[src/rtl/irq_priority_controller.sv]
// irq_priority_controller: seven-level 68000 interrupt controller with pending/mask/status/swtrig registers.
// Ports:
//   clock, reset                 system clock, synchronous active-high reset
//   irq_pulse[6:0]               one-cycle edge pulses, bit i-1 = level i
//   sel, wr, rd, addr, wdata     glue-logic register bus (strobes qualified by sel)
//   rdata                        registered read data, valid the cycle after rd
//   ipl_n                        registered active-low encoded level to the CPU
//   iack, iack_level             IACK strobe and acknowledged level
//   vector, vector_valid         registered vector number and its one-cycle qualifier
module irq_priority_controller #(
    parameter logic [7:0] VECTOR_BASE     = 8'h40,
    parameter logic [7:0] SPURIOUS_VECTOR = 8'h18
) (
    input  logic       clock,
    input  logic       reset,
    input  logic [6:0] irq_pulse,
    input  logic       sel,
    input  logic       wr,
    input  logic       rd,
    input  logic [1:0] addr,
    input  logic [7:0] wdata,
    output logic [7:0] rdata,
    output logic [2:0] ipl_n,
    input  logic       iack,
    input  logic [2:0] iack_level,
    output logic [7:0] vector,
    output logic       vector_valid
);
    function automatic logic [2:0] encode(input logic [7:1] v);
        encode = 3'd0;
        for (int i = 1; i <= 7; i++)
            if (v[i]) encode = i[2:0];
    endfunction

    logic [7:1] pending, mask, active, set_bits, clr_bits, pending_next, mask_next;
    logic [7:0] iack_hot, rd_val;
    logic [2:0] level;
    logic       wr_en, rd_en, iack_hit;

    always_comb begin
        wr_en        = sel & wr;
        rd_en        = sel & rd;
        iack_hot     = 8'd1 << iack_level;
        active       = pending & mask;
        level        = encode(active);
        set_bits     = irq_pulse | ((wr_en && addr == 2'd3) ? wdata[7:1] : 7'd0);
        // level 0 lands on bit 0 of the one-hot, which has no pending bit
        clr_bits     = ((wr_en && addr == 2'd0) ? wdata[7:1] : 7'd0) | (iack ? iack_hot[7:1] : 7'd0);
        // set wins over clear so an edge arriving with a clear is never lost
        pending_next = set_bits | (pending & ~clr_bits);
        mask_next    = (wr_en && addr == 2'd1) ? wdata[7:1] : mask;
        iack_hit     = |(active & iack_hot[7:1]);
        rd_val       = addr == 2'd0 ? {pending, 1'b0} :
                       addr == 2'd1 ? {mask, 1'b0} :
                       addr == 2'd2 ? {|active, 4'd0, level} : 8'd0;
    end

    always_ff @(posedge clock) begin
        if (reset) begin
            pending      <= '0;
            mask         <= '0;
            ipl_n        <= 3'b111;
            rdata        <= 8'h00;
            vector       <= 8'h00;
            vector_valid <= 1'b0;
        end else begin
            pending      <= pending_next;
            mask         <= mask_next;
            // uses the incoming mask so a mask write reaches ipl_n one cycle later,
            // while new pending bits take the extra register stage
            ipl_n        <= ~encode(pending & mask_next);
            vector_valid <= iack;
            if (rd_en)
                rdata <= rd_val;
            if (iack)
                vector <= iack_hit ? VECTOR_BASE + {5'd0, iack_level} : SPURIOUS_VECTOR;
        end
    end
endmodule

[config.mk]
export PLATFORM = ihp-sg13g2
export DESIGN_NAME = irq_priority_controller
export DESIGN_NICKNAME = d
export VERILOG_FILES = /design/src/rtl/irq_priority_controller.sv
export SDC_FILE = /design/constraint.sdc
export NUM_CORES = 1
export LEC_CHECK = 0
export ABC_CLOCK_PERIOD_IN_PS = 2150
export BUFFER_PORTS_ARGS = -buffer_cell sg13g2_buf_1
export CORE_MARGIN = 25
export CORE_UTILIZATION = 59
export CTS_CLUSTER_SIZE = 4
export DETAILED_ROUTE_END_ITERATION = 8
export PLACE_DENSITY = 0.91
export SLEW_MARGIN = 20
export SYNTH_ARGS = -nofsm -noshare
export SYNTH_HDL_FRONTEND = slang
export SYNTH_SLANG_ARGS = --single-unit
[constraint.sdc]
create_clock -name clock -period 2.15 [get_ports clock]
set_input_delay 0.215 -clock clock [delete_from_list [all_inputs] [get_ports clock]]
set_output_delay 0.215 -clock clock [all_outputs]
set_load 0.01 [all_outputs]
==> impl_summary.txt, run 1 <==
----------------------------------------------------
[Floorplan]
  Tap cells ... 0
  Starting density of the core ... 62.00%
  Floorplan die width ... 124.9 um
  Top-level port count ... 46
  Core Area ... 5343 um2
  # rows ... 19
  Height of the die ... 124.9 um
  Die area ... 15610 um2

[Timing]
  Slew Limit Headroom ... 81.22%
  Fmax achieved ... 890.4 MHz
  Total Negative Setup Slacks ... 0 ns
  Final setup fails ... 0
  Final slew viol count ... 0
  Measured slew at the worst slew-check pin ... 0.4708 ns
  Post-route minimum period ... 1.123 ns
  Unrepaired setup endpoints after global routing ... no
  Final cycle utilization of the critical path ... 52.24%
  Hold slack final ... 0.1516 ns
  Setup slack of the critical path after layout ... 1.027 ns
  Hold Violations, Final ... 0
  Pins over their fanout limit ... 0
  Post-Route Skew ... 0.006575 ns

[Detailed routing]
  Count of antenna-violating nets left after detailed routing ... 0
  Routed length on Metal2 ... 3586 um
  Count of unresolved DRC violations after routing ... 0
  Number of DRC markers after the initial detailed-route iteration ... 98
  Metal4 routed WL ... 305 um
  Length of routed Metal3 wiring ... 3102 um
  Overall routed net length ... 6994 um
  Wire length per cell ... 23.79 um
  TritonRoute pass-1 iters ... 4
  Total via count in the routed design ... 1731
  DR vias/cell ... 5.888

[Synthesis]
  Simple-gate area share of the yosys netlist ... 20.65%
  Cell taking the most area after synthesis ... dfrbpq_1
  Number of synthesis warnings ... 1
  Post-synthesis instance total ... 212
  Leading post-synthesis cells by cell area ... dfrbpq_1 (46%), a21oi_1 (9.0%), nand2_1 (6.6%)
  Per-instance average area after synthesis ... 15.63 um2
  Main combinational cell family by area after synthesis ... simple AND/OR/NAND/NOR gates
  Share of Yosys cell area claimed by the top area cell type ... 45.84%
  XOR/XNOR Fraction of Synth Area ... 0%
  Register bit total from synthesis ... 31
  Synth Cell Area ... 3313 um2
  Compound-gate portion of the synthesized area ... 20.42%
  Mux share of post-synthesis cell area ... 7.942%
  Distinct cell type count after synthesis ... 29
  Sequential fraction of the synthesis area ... 45.84%

[Final layout]
  Layout Cells excl Fill ... 294
  Final standard cell utilization of the core ... 73.82%
  Layout Area Growth over Synthesis ... 19.06%
  Final net count ... 321
  Fraction of final layout cells sized beyond drive strength 1 ... 5.442%
  Post-route standard cell area excluding fillers ... 3945 um2
  Count of antenna diodes in the layout ... 0

[Critical path]
  Critical path's slowest cell ... buf_1
  Critical path class ... in -> reg
  Largest delay contributor family on the critical path ... buffers and inverters
  Req. time, crit path ... 2.25 ns
  Series of cell instances along the critical path ... buf_1 > nand2_2 > nor3_2 > buf_1 > mux2_2 > a21oi_1 > a21o_1
  Largest fanout on the critical path ... 8
  Crit start category ... input pin
  Data arrival time of the worst path ... 1.22 ns
  Cell type with the highest occurrence count on the critical path ... buf_1
  CP bufs+invs ... 2
  Slowest Stage Delay on Critical Path ... 0.22 ns
  Worst setup EP type ... register

[CTS]
  Total clock buffers created by CTS ... 9
  Insertion delay to the later sink of the worst-skew pair ... 0.22 ns
  Root Buffer ... buf_4
  CTS H-tree depth ... 3
  Clock transition at the register clock pins on the worst setup and hold paths after CTS ... 0.04 ns
  Post-CTS Hold Buffers ... 0
  TritonCTS clock tree ... built
  PostCTS Resize Cnt ... 0
  CTS Buffer Depth ... 2
  Total number of clock tree sinks ... 31
  Post-CTS Setup Bufs ... 0

[Global route]
  Via count of the first global-routing pass ... 1751
  Aggregate global-route resource usage ... 6.416%
  Wire length of the first global-routing pass ... 11150 um
  Number of antenna violations at the first check in global routing ... 0
  GR Overflow Total ... 0
  Maximum number of pins on one net before global-route repair ... 9

[Outcome]
  Outcome ... finished clean

[Power]
  Sw frac ... 17.26%
  Overall power ... 1.203 mW
  Cell Int Power ... 0.9949 mW
  Power density over the cells ... 304.9 nW/um2
  Reported net switching power ... 0.2075 mW
  Clk pwr share ... 23.7%
  Portion of total power attributed to combinational logic ... 9.0%
  Worst ir drop on vdd ... 0.001948 V
  P_leak ... 101.7 nW
  Reg power frac ... 67.2%

[Hold path]
  Min-delay worst type ... in -> reg

[Place]
  Pre-CTS worst setup slack ... 0.8266 ns
  Cell count after placement ... 284
  Placer's final routability congestion estimate ... 0.5126
  Port bufs ... 42
  Post-place instance area ... 3808 um2
  Estimated wirelength of the detail-placed design ... 5755 um

[Run]
  Max_cap viols ... 0

----------------------------------------------------
final cells by class:
type | instances | area, um2
Fill cell | 271 | 1399
Tie cell | 33 | 239.5
Clock buffer | 9 | 130.6
Multi-Input combinational cell | 160 | 1624
Sequential cell | 31 | 1519
Inverter | 6 | 34.47
Timing Repair Buffer | 54 | 391.9
Clock inverter | 1 | 5.443
synthesized netlist by cell type (all sizes together):
cell type,n
dfrbpq,31
inv,6
buf,13
nor2,11
a21oi,33
mux2,10
nor3,6
o21ai,13
tiehi,1
nor2b,5
nor4,1
nand3,6
tielo,1
nand2,31
and2,11
a21o,9
nand4,1
mux4,2
nand2b,8
or3,1
a221oi,4
a22oi,8
layout by cell type, fill, tap and decap left out, drive strengths merged:
master / instances
a21o: 9
a21oi: 33
a221oi: 4
a22oi: 8
and2: 11
buf: 63
dfrbpq: 31
inv: 7
mux2: 10
mux4: 2
nand2: 31
nand2b: 8
nand3: 6
nand4: 1
nor2: 11
nor2b: 5
nor3: 6
nor4: 1
o21ai: 13
or3: 1
tiehi: 31
tielo: 2
sequential cells by signal (all words and copies together), names as in the netlist:
| name | count |
|---|---|
| ipl_n | 3 |
| mask | 7 |
| pending | 7 |
| rdata | 8 |
| vector | 5 |
| vector_valid | 1 |
worst register-to-register path, stage delays in order (launching register included):
cell and delay (ns):
dfrbpq_1 0.23, nand2_1 0.14, mux4_1 0.25, a22oi_1 0.15, nand3_1 0.11, a21oi_1 0.09
metal layers:
| layer | part of all wire (%) | vias to the layer above | track usage, % |
|---|---|---|---|
| Metal5 | 0 | - | 0 |
| Metal1 | - | 904 | - |
| Metal3 | 44 | 59 | 9.673 |
| Metal2 | 51 | 768 | 16.68 |
| Metal4 | 4.4 | 0 | 0.1478 |
logic make-up (layout without fill, tap and decap cells):
group	Yosys count	count (layout)
AO/OA/AOI/OAI	67	67
AND/OR/NAND/NOR	81	81
flip-flops	31	31
other	2	33
multiplexers	12	12
buffers and inverters	19	70
path summary, 6_finish.rpt:
| kind | slack [ns] | from | endpoint | cells after the start |
|---|---|---|---|---|
| worst max-delay path | 1.03 | sel | ipl_n[0]$_SDFF_PP1_ | 7 |
| worst min-delay path | 0.15 | reset | pending[6]$_SDFF_PP0_ | 2 |
| worst max register to register | 1.05 | pending[7]$_SDFF_PP0_ | vector[0]$_SDFFE_PP0P_ | 5 |
| worst min register to register | 0.30 | rdata[7]$_SDFFE_PP0P_ | rdata[7]$_SDFFE_PP0P_ | 2 |
power groups by stage:
stage / combinational (mW) / clock (mW) / sequential, mW
2_1_floorplan: 0.0705 / 0 / 0.815
3_3_place_gp: 0.104 / 0 / 0.815
3_5_place_dp: 0.107 / 0 / 0.816
4_1_cts: 0.107 / 0.295 / 0.808
5_1_grt: 0.122 / 0.327 / 0.810
6_report: 0.109 / 0.285 / 0.809
(Power assumes the default switching activity.)
==> inputs of run 2 (changes only) <==
--- a/config.mk
+++ b/config.mk
@@ -5,13 +5,14 @@
 export SDC_FILE = /design/constraint.sdc
 export NUM_CORES = 1
 export LEC_CHECK = 0
-export ABC_CLOCK_PERIOD_IN_PS = 2150
+export ABC_AREA = 1
+export ABC_CLOCK_PERIOD_IN_PS = 1100
 export BUFFER_PORTS_ARGS = -buffer_cell sg13g2_buf_1
 export CORE_MARGIN = 25
-export CORE_UTILIZATION = 59
+export CORE_UTILIZATION = 54
 export CTS_CLUSTER_SIZE = 4
 export DETAILED_ROUTE_END_ITERATION = 8
-export PLACE_DENSITY = 0.91
+export PLACE_DENSITY = 0.85
 export SLEW_MARGIN = 20
 export SYNTH_ARGS = -nofsm -noshare
 export SYNTH_HDL_FRONTEND = slang
==> constraint.sdc (replaced) <==
create_clock -name clock -period 1.1 [get_ports clock]
set_input_delay 0.11 -clock clock [delete_from_list [all_inputs] [get_ports clock]]
set_output_delay 0.11 -clock clock [all_outputs]
set_load 0.01 [all_outputs]
==> impl_summary.txt, run 2 <==
----------------------------------------------------
[Outcome]
  Outcome ... finished clean

[Final layout]
  Area of combinational cells with multiple inputs ... 1430 um2 (-12%)
  Fraction of final layout cells sized beyond drive strength 1 ... 10.86% (+5.4 points)
  Reg with most FFs ... rdata
  Final net count ... 340 (+5.9%)
  Post-route standard cell area excluding fillers ... 3926 um2 (-0.46%)
  Most used cells in the layout excluding fill and tap cells ... buf_1 (57), nand2_1 (36), dfrbpq_1 (31), tiehi (31), a21oi_1 (30)
  Layout Area Growth over Synthesis ... 22.75%
  Reg area ... 1519 um2 (unchanged)
  Fill cell total of the finished layout ... 281 (+3.7%)
  Count of antenna diodes in the layout ... 0 (unchanged)
  Largest regs ... rdata: 8 flops, mask: 7 flops, pending: 7 flops
  Layout Cells excl Fill ... 313 (+6.5%)
  Number of flip-flops under the largest register name ... 8 (unchanged)
  Most common cell after layout, fill and taps aside ... buf_1

[CTS]
  Post-CTS Setup Bufs ... 0 (unchanged)
  Clock transition at the register clock pins on the worst setup and hold paths after CTS ... 0.04 ns (about the same)
  Total number of clock tree sinks ... 31 (unchanged)
  TritonCTS clock tree ... built
  Post-CTS Hold Buffers ... 0 (unchanged)
  CTS Buffer Depth ... 2 (unchanged)
  Total clock buffers created by CTS ... 9 (unchanged)
  Insertion delay to the later sink of the worst-skew pair ... 0.22 ns (about the same)
  CTS H-tree depth ... 3 (unchanged)
  Root Buffer ... buf_4

[Detailed routing]
  TritonRoute pass-1 iters ... 4 (unchanged)
  DR vias/cell ... 5.476 (-7.0%)
  Count of antenna-violating nets left after detailed routing ... 0 (unchanged)
  Count of unresolved DRC violations after routing ... 0 (unchanged)
  Wire length per cell ... 22.07 um (-7.2%)
  Overall routed net length ... 6909 um (-1.2%)
  Total via count in the routed design ... 1714 (-0.98%)
  Number of DRC markers after the initial detailed-route iteration ... 160 (+63%)

[Timing]
  Unrepaired setup endpoints after global routing ... no
  Final slew viol count ... 0 (unchanged)
  Slew Limit Headroom ... 92.55% (+11 points)
  Hold Violations, Final ... 0 (unchanged)
  Measured slew at the worst slew-check pin ... 0.1869 ns (-0.2840 ns)
  Final setup fails ... 0 (unchanged)
  Hold slack final ... 0.06834 ns (-0.08331 ns)
  Fmax achieved ... 1013 MHz
  Pins over their fanout limit ... 0 (unchanged)
  Setup slack of the critical path after layout ... 0.1132 ns (-0.9138 ns)
  Total Negative Setup Slacks ... 0 ns (unchanged)
  Final cycle utilization of the critical path ... 89.71%
  Post-route minimum period ... 0.9868 ns
  Post-Route Skew ... 0.006170 ns (-0.0004054 ns)

[Synthesis]
  Register bit total from synthesis ... 31 (unchanged)
  Mux share of post-synthesis cell area ... 0% (-7.9 points)
  Sequential fraction of the synthesis area ... 47.48% (+1.6 points)
  Commonest cells in the netlist ... nand2_1 (36), dfrbpq_1 (31), a21oi_1 (30)
  Most used flip-flop cell after synthesis ... dfrbpq_1
  Main combinational cell family by area after synthesis ... simple AND/OR/NAND/NOR gates
  Simple-gate area share of the yosys netlist ... 27.06% (+6.4 points)
  Number of synthesis warnings ... 1 (unchanged)
  Compound-gate portion of the synthesized area ... 17.30% (-3.1 points)
  Leading post-synthesis cells by cell area ... dfrbpq_1 (47%), a21oi_1 (8.5%), nand2_1 (8.2%)
  Distinct cell type count after synthesis ... 29 (unchanged)
  Cell taking the most area after synthesis ... dfrbpq_1
  Synth Cell Area ... 3199 um2 (-3.5%)
  Share of Yosys cell area claimed by the top area cell type ... 47.48% (+1.6 points)
  XOR/XNOR Fraction of Synth Area ... 0% (unchanged)
  Per-instance average area after synthesis ... 14.47 um2 (-7.4%)
  Most frequently used cell type in the post-synthesis netlist ... nand2_1
  Post-synthesis instance total ... 221 (+4.2%)

[Critical path]
  Crit start category ... register
  Req. time, crit path ... 1.19 ns (-1.06 ns)
  Critical path's slowest cell ... dfrbpq_1
  Largest fanout on the critical path ... 4 (-4)
  Slowest Stage Delay on Critical Path ... 0.21 ns (about the same)
  Series of cell instances along the critical path ... nand2_1 > nor4_1 > nor2_1 > nand3_1 > nand2_1 > nand2b_1 > nand2_1 > a21oi_1
  Data arrival time of the worst path ... 1.08 ns (-0.14 ns)
  Worst setup EP type ... register
  Critical path class ... reg -> reg
  Cell type with the highest occurrence count on the critical path ... nand2_1

[Place]
  Cell count after placement ... 303 (+6.7%)
  Port bufs ... 42 (unchanged)
  Pre-CTS worst setup slack ... 0.01389 ns (-0.8127 ns)
  Estimated wirelength of the detail-placed design ... 5607 um (-2.6%)
  Placer's final routability congestion estimate ... 0.5197 (+1.4%)
  Post-place instance area ... 3779 um2 (-0.76%)

[Global route]
  Aggregate global-route resource usage ... 6.128% (-0.29 points)
  Global routing Metal3 resource utilization ... 9.946% (+0.27 points)
  Maximum number of pins on one net before global-route repair ... 9 (unchanged)
  Via count of the first global-routing pass ... 1676 (-4.3%)
  Metal4 GRT Util ... 0% (-0.15 points)
  Metal2 demand-to-capacity share in global routing ... 15.15% (-1.5 points)
  Wire length of the first global-routing pass ... 10580 um (-5.1%)
  GR Overflow Total ... 0 (unchanged)
  Number of antenna violations at the first check in global routing ... 0 (unchanged)
  Layer carrying the most global-route usage ... Metal2

[Power]
  P_leak ... 111.3 nW (+9.4%)
  Worst ir drop on vdd ... 0.006975 V (+260%)
  Power density over the cells ... 603.2 nW/um2 (+98%)

[Run]
  Max_cap viols ... 0 (unchanged)

[Floorplan]
  Core Area ... 5481 um2 (+2.6%)
  Height of the die ... 127.0 um (+1.6%)
  Floorplan die width ... 127.0 um (+1.6%)
  Top-level port count ... 46 (unchanged)
  # rows ... 19 (unchanged)
  Die area ... 16120 um2 (+3.3%)
  Starting density of the core ... 58.36% (-3.6 points)
  Tap cells ... 0 (unchanged)

[Hold path]
  Min-delay worst type ... in -> reg

----------------------------------------------------
[run 2: worst max-delay path: cells and delay by family (launching register included)]
family,cells,cell delay (ns)
compound gates,1,0.07
simple gates,7,0.58
flops,1,0.21
[run 2: repair_timing]
item,CTS,global route
endpoints found under the hold margin,0,0
setup endpoints to repair,0,3
resized for setup,0,1
[run 2: layer usage]
metal / wire (um) / up-vias
Metal1: - / 919
Metal2: 3261 / 724
Metal3: 3245 / 69
Metal4: 384 / 2
Metal5: 17 / -
[run 2: area by class of cell]
| cell class | instances | area share [%] |
|---|---|---|
| Sequential cell | 31 | 38.68 |
| Clock buffer | 9 | 3.327 |
| Multi-Input combinational cell | 156 | 36.41 |
| Timing Repair Buffer | 62 | 12.06 |
| Inverter | 21 | 3.281 |
| Clock inverter | 1 | 0.1386 |
| Tie cell | 33 | 6.100 |
[run 2: logic make-up (layout without fill, tap and decap cells)]
| logic type | Yosys count | after routing |
|---|---|---|
| and+or+nand+nor | 98 | 98 |
| AOI/OAI and AO/OA | 58 | 58 |
| buffers and inverters | 32 | 93 |
| DFF | 31 | 31 |
| other | 2 | 33 |
[run 2: metrics by stage]
step / util [%] / total power [mW]
after floorplan: - / 1.728
after global placement: 68.95 / 1.806
after detailed placement: 68.95 / 1.813
after CTS: 71.43 / 2.377
after global routing: 71.63 / 2.458
final: 71.63 / 2.369
[run 2: final timing paths]
kind	start	to	slack [ns]	depth (start not counted)
worst max register to register	mask[5]$_SDFF_PP0_	vector[0]$_SDFFE_PP0P_	0.11	8
worst min-delay path	irq_pulse[0]	pending[1]$_SDFF_PP0_	0.07	3
worst min register to register	vector[0]$_SDFFE_PP0P_	vector[0]$_SDFFE_PP0P_	0.31	2
worst max-delay path	mask[5]$_SDFF_PP0_	vector[0]$_SDFFE_PP0P_	0.11	8
[run 2: report_power, final]
| part | switching [mW] | internal [mW] |
|---|---|---|
| Combinational | 0.136 | 0.0767 |
| Sequential | 0.0193 | 1.57 |
| Clock | 0.268 | 0.301 |
| Total | 0.423 | 1.95 |
==> inputs of run 3 (changes only) <==
==> constraint.sdc (replaced) <==
create_clock -name clock -period 1.1 [get_ports clock]
set_input_delay 0.055 -clock clock [delete_from_list [all_inputs] [get_ports clock]]
set_output_delay 0.055 -clock clock [all_outputs]
set_load 0.01 [all_outputs]
==> impl_summary.txt, run 3 (synthesis gave the netlist of run 2 again) <==
----------------------------------------------------
[Timing]
  Setup slack of the critical path after layout ... 0.1014 ns (-0.01178 ns)
  Final cycle utilization of the critical path ... 90.78% (+1.1 points)
  Unrepaired setup endpoints after global routing ... no
  Total Negative Setup Slacks ... 0 ns (unchanged)
  Post-Route Skew ... 0.009807 ns (+0.003638 ns)
  Fmax achieved ... 1001 MHz (-1.2%)
  Hold slack final ... 0.02326 ns (-0.04508 ns)
  Slew Limit Headroom ... 92.15% (-0.39 points)
  Post-route minimum period ... 0.9986 ns (+0.01178 ns)
  Final slew viol count ... 0 (unchanged)
  Measured slew at the worst slew-check pin ... 0.1967 ns (+0.009850 ns)
  Hold Violations, Final ... 0 (unchanged)
  Pins over their fanout limit ... 0 (unchanged)
  Final setup fails ... 0 (unchanged)

[Power]
  Worst ir drop on vdd ... 0.008798 V (+26%)
  P_leak ... 113.5 nW (+2.0%)
  Power density over the cells ... 605.9 nW/um2 (+0.44%)
  Overall power ... 2.365 mW (-0.17%)

[Final layout]
  Count of antenna diodes in the layout ... 0 (unchanged)
  Largest regs ... rdata: 8 flops, mask: 7 flops, pending: 7 flops
  Layout Area Growth over Synthesis ... 22.01%
  Most common cell after layout, fill and taps aside ... buf_1
  Fill cell total of the finished layout ... 277 (-1.4%)
  Layout Cells excl Fill ... 306 (-2.2%)
  Number of flip-flops under the largest register name ... 8 (unchanged)
  Final standard cell utilization of the core ... 71.20% (-0.43 points)
  Most used cells in the layout excluding fill and tap cells ... buf_1 (51), nand2_1 (34), dfrbpq_1 (31), tiehi (31), a21oi_1 (30)
  Post-route standard cell area excluding fillers ... 3903 um2 (-0.60%)
  Final net count ... 333 (-2.1%)
  Fraction of final layout cells sized beyond drive strength 1 ... 12.09% (+1.2 points)
  Reg with most FFs ... rdata

[CTS]
  CTS Buffer Depth ... 2 (unchanged)
  Root Buffer ... buf_4
  CTS H-tree depth ... 3 (unchanged)
  Insertion delay to the later sink of the worst-skew pair ... 0.22 ns (about the same)
  Clock transition at the register clock pins on the worst setup and hold paths after CTS ... 0.04 ns (about the same)
  Total number of clock tree sinks ... 31 (unchanged)
  Post-CTS Hold Buffers ... 0 (unchanged)
  Total clock buffers created by CTS ... 9 (unchanged)
  TritonCTS clock tree ... built

[Critical path]
  Beginning of the worst register-to-register path ... mask[4]$_SDFF_PP0_
  Depth of the most critical reg-to-reg path ... 8 (unchanged)
  Req. time, crit path ... 1.19 ns (about the same)
  Reg-to-reg critical path endpoint ... vector[0]$_SDFFE_PP0P_
  CP Capture Point ... vector[0]$_SDFFE_PP0P_
  Critical path class ... reg -> reg
  Largest fanout on the critical path ... 4 (unchanged)
  Data arrival time of the worst path ... 1.09 ns (about the same)
  Crit start category ... register
  Worst setup EP type ... register
  Critical path launch point ... mask[4]$_SDFF_PP0_
  FF-to-FF setup slack ... 0.10 ns (about the same)

[Outcome]
  Outcome ... finished clean

[Detailed routing]
  Count of unresolved DRC violations after routing ... 0 (unchanged)
  TritonRoute pass-1 iters ... 4 (unchanged)
  Overall routed net length ... 6824 um (-1.2%)
  Number of DRC markers after the initial detailed-route iteration ... 72 (-55%)
  Count of antenna-violating nets left after detailed routing ... 0 (unchanged)
  Wire length per cell ... 22.30 um (+1.0%)
  DR vias/cell ... 5.454 (-0.40%)
  Total via count in the routed design ... 1669 (-2.6%)

[Floorplan]
  Tap cells ... 0 (unchanged)
  # rows ... 19 (unchanged)
  Height of the die ... 127.0 um (unchanged)
  Top-level port count ... 46 (unchanged)
  Starting density of the core ... 58.36% (unchanged)
  Die area ... 16120 um2 (unchanged)
  Floorplan die width ... 127.0 um (unchanged)
  Core Area ... 5481 um2 (unchanged)

[Hold path]
  Worst hold path startpoint ... irq_pulse[4]
  Min-delay worst type ... in -> reg

[Place]
  Placer's final routability congestion estimate ... 0.5162 (-0.67%)
  Port bufs ... 42 (unchanged)
  Estimated wirelength of the detail-placed design ... 5424 um (-3.3%)
  Cell count after placement ... 296 (-2.3%)
  Pre-CTS worst setup slack ... 0.006613 ns (-0.007278 ns)
  Post-place instance area ... 3727 um2 (-1.4%)

[Global route]
  Wire length of the first global-routing pass ... 10680 um (+1.0%)
  Via count of the first global-routing pass ... 1729 (+3.2%)
  Maximum number of pins on one net before global-route repair ... 9 (unchanged)
  Aggregate global-route resource usage ... 6.096% (-0.032 points)
  GR Overflow Total ... 0 (unchanged)
  Number of antenna violations at the first check in global routing ... 0 (unchanged)

[Run]
  Max_cap viols ... 0 (unchanged)

----------------------------------------------------
## run 3: changes by cell type in the layout (fill, tap and decap cells not counted)
cell and delta:
nand2_2 +2, nor4_1 -2, buf_1 -6, buf_2 -1, nand2_1 -2, nor4_2 +2
## run 3: per-layer routing
layer | up-vias | track usage (%) | wire length, um
Metal2 | 729 | 14.54 | 3370
Metal3 | 35 | 10.30 | 3277
Metal4 | 0 | 0 | 176
Metal5 | - | 0 | 0
Metal1 | 905 | - | -
## run 3: worst min-delay path by stage
stage / to / cells past startpoint
3_3_place_gp: pending[7]$_SDFF_PP0_ / 3
4_1_cts: pending[5]$_SDFF_PP0_ / 3
6_report: pending[5]$_SDFF_PP0_ / 3
5_1_grt: pending[5]$_SDFF_PP0_ / 3
3_5_place_dp: pending[5]$_SDFF_PP0_ / 3
2_1_floorplan: pending[1]$_SDFF_PP0_ / 2
## run 3: layout make-up
class / count / area (um2) / share of cell area (%)
tie: 33 / 239.5 / 6.137
clock inverter: 1 / 5.443 / 0.1395
inverter: 21 / 128.8 / 3.301
multi-input combinational: 156 / 1459 / 37.38
timing repair buffer: 55 / 420.9 / 10.79
clock buffer: 9 / 130.6 / 3.347
sequential: 31 / 1519 / 38.91
## run 3: critical path, cell delays in order, from the launching register on
cell      delay [ns]
dfrbpq_1        0.20
nand2_1         0.14
nor4_2          0.12
nor2_1          0.06
nand3_1         0.04
nand2_1         0.07
nand2b_1        0.11
nand2_1         0.07
a21oi_1         0.07
## run 3: power by group
part / internal, mW / switching [mW] / total [mW]
logic: 0.0730 / 0.137 / 0.210
clock network: 0.301 / 0.266 / 0.567
registers: 1.57 / 0.0204 / 1.59
total: 1.94 / 0.423 / 2.36
## run 3: repair_timing
| item | 4_1_cts | 5_1_grt |
|---|---|---|
| endpoints found under the setup margin | 0 | 3 |
| resized for setup | 0 | 5 |
| setup buffers | 0 | 0 |
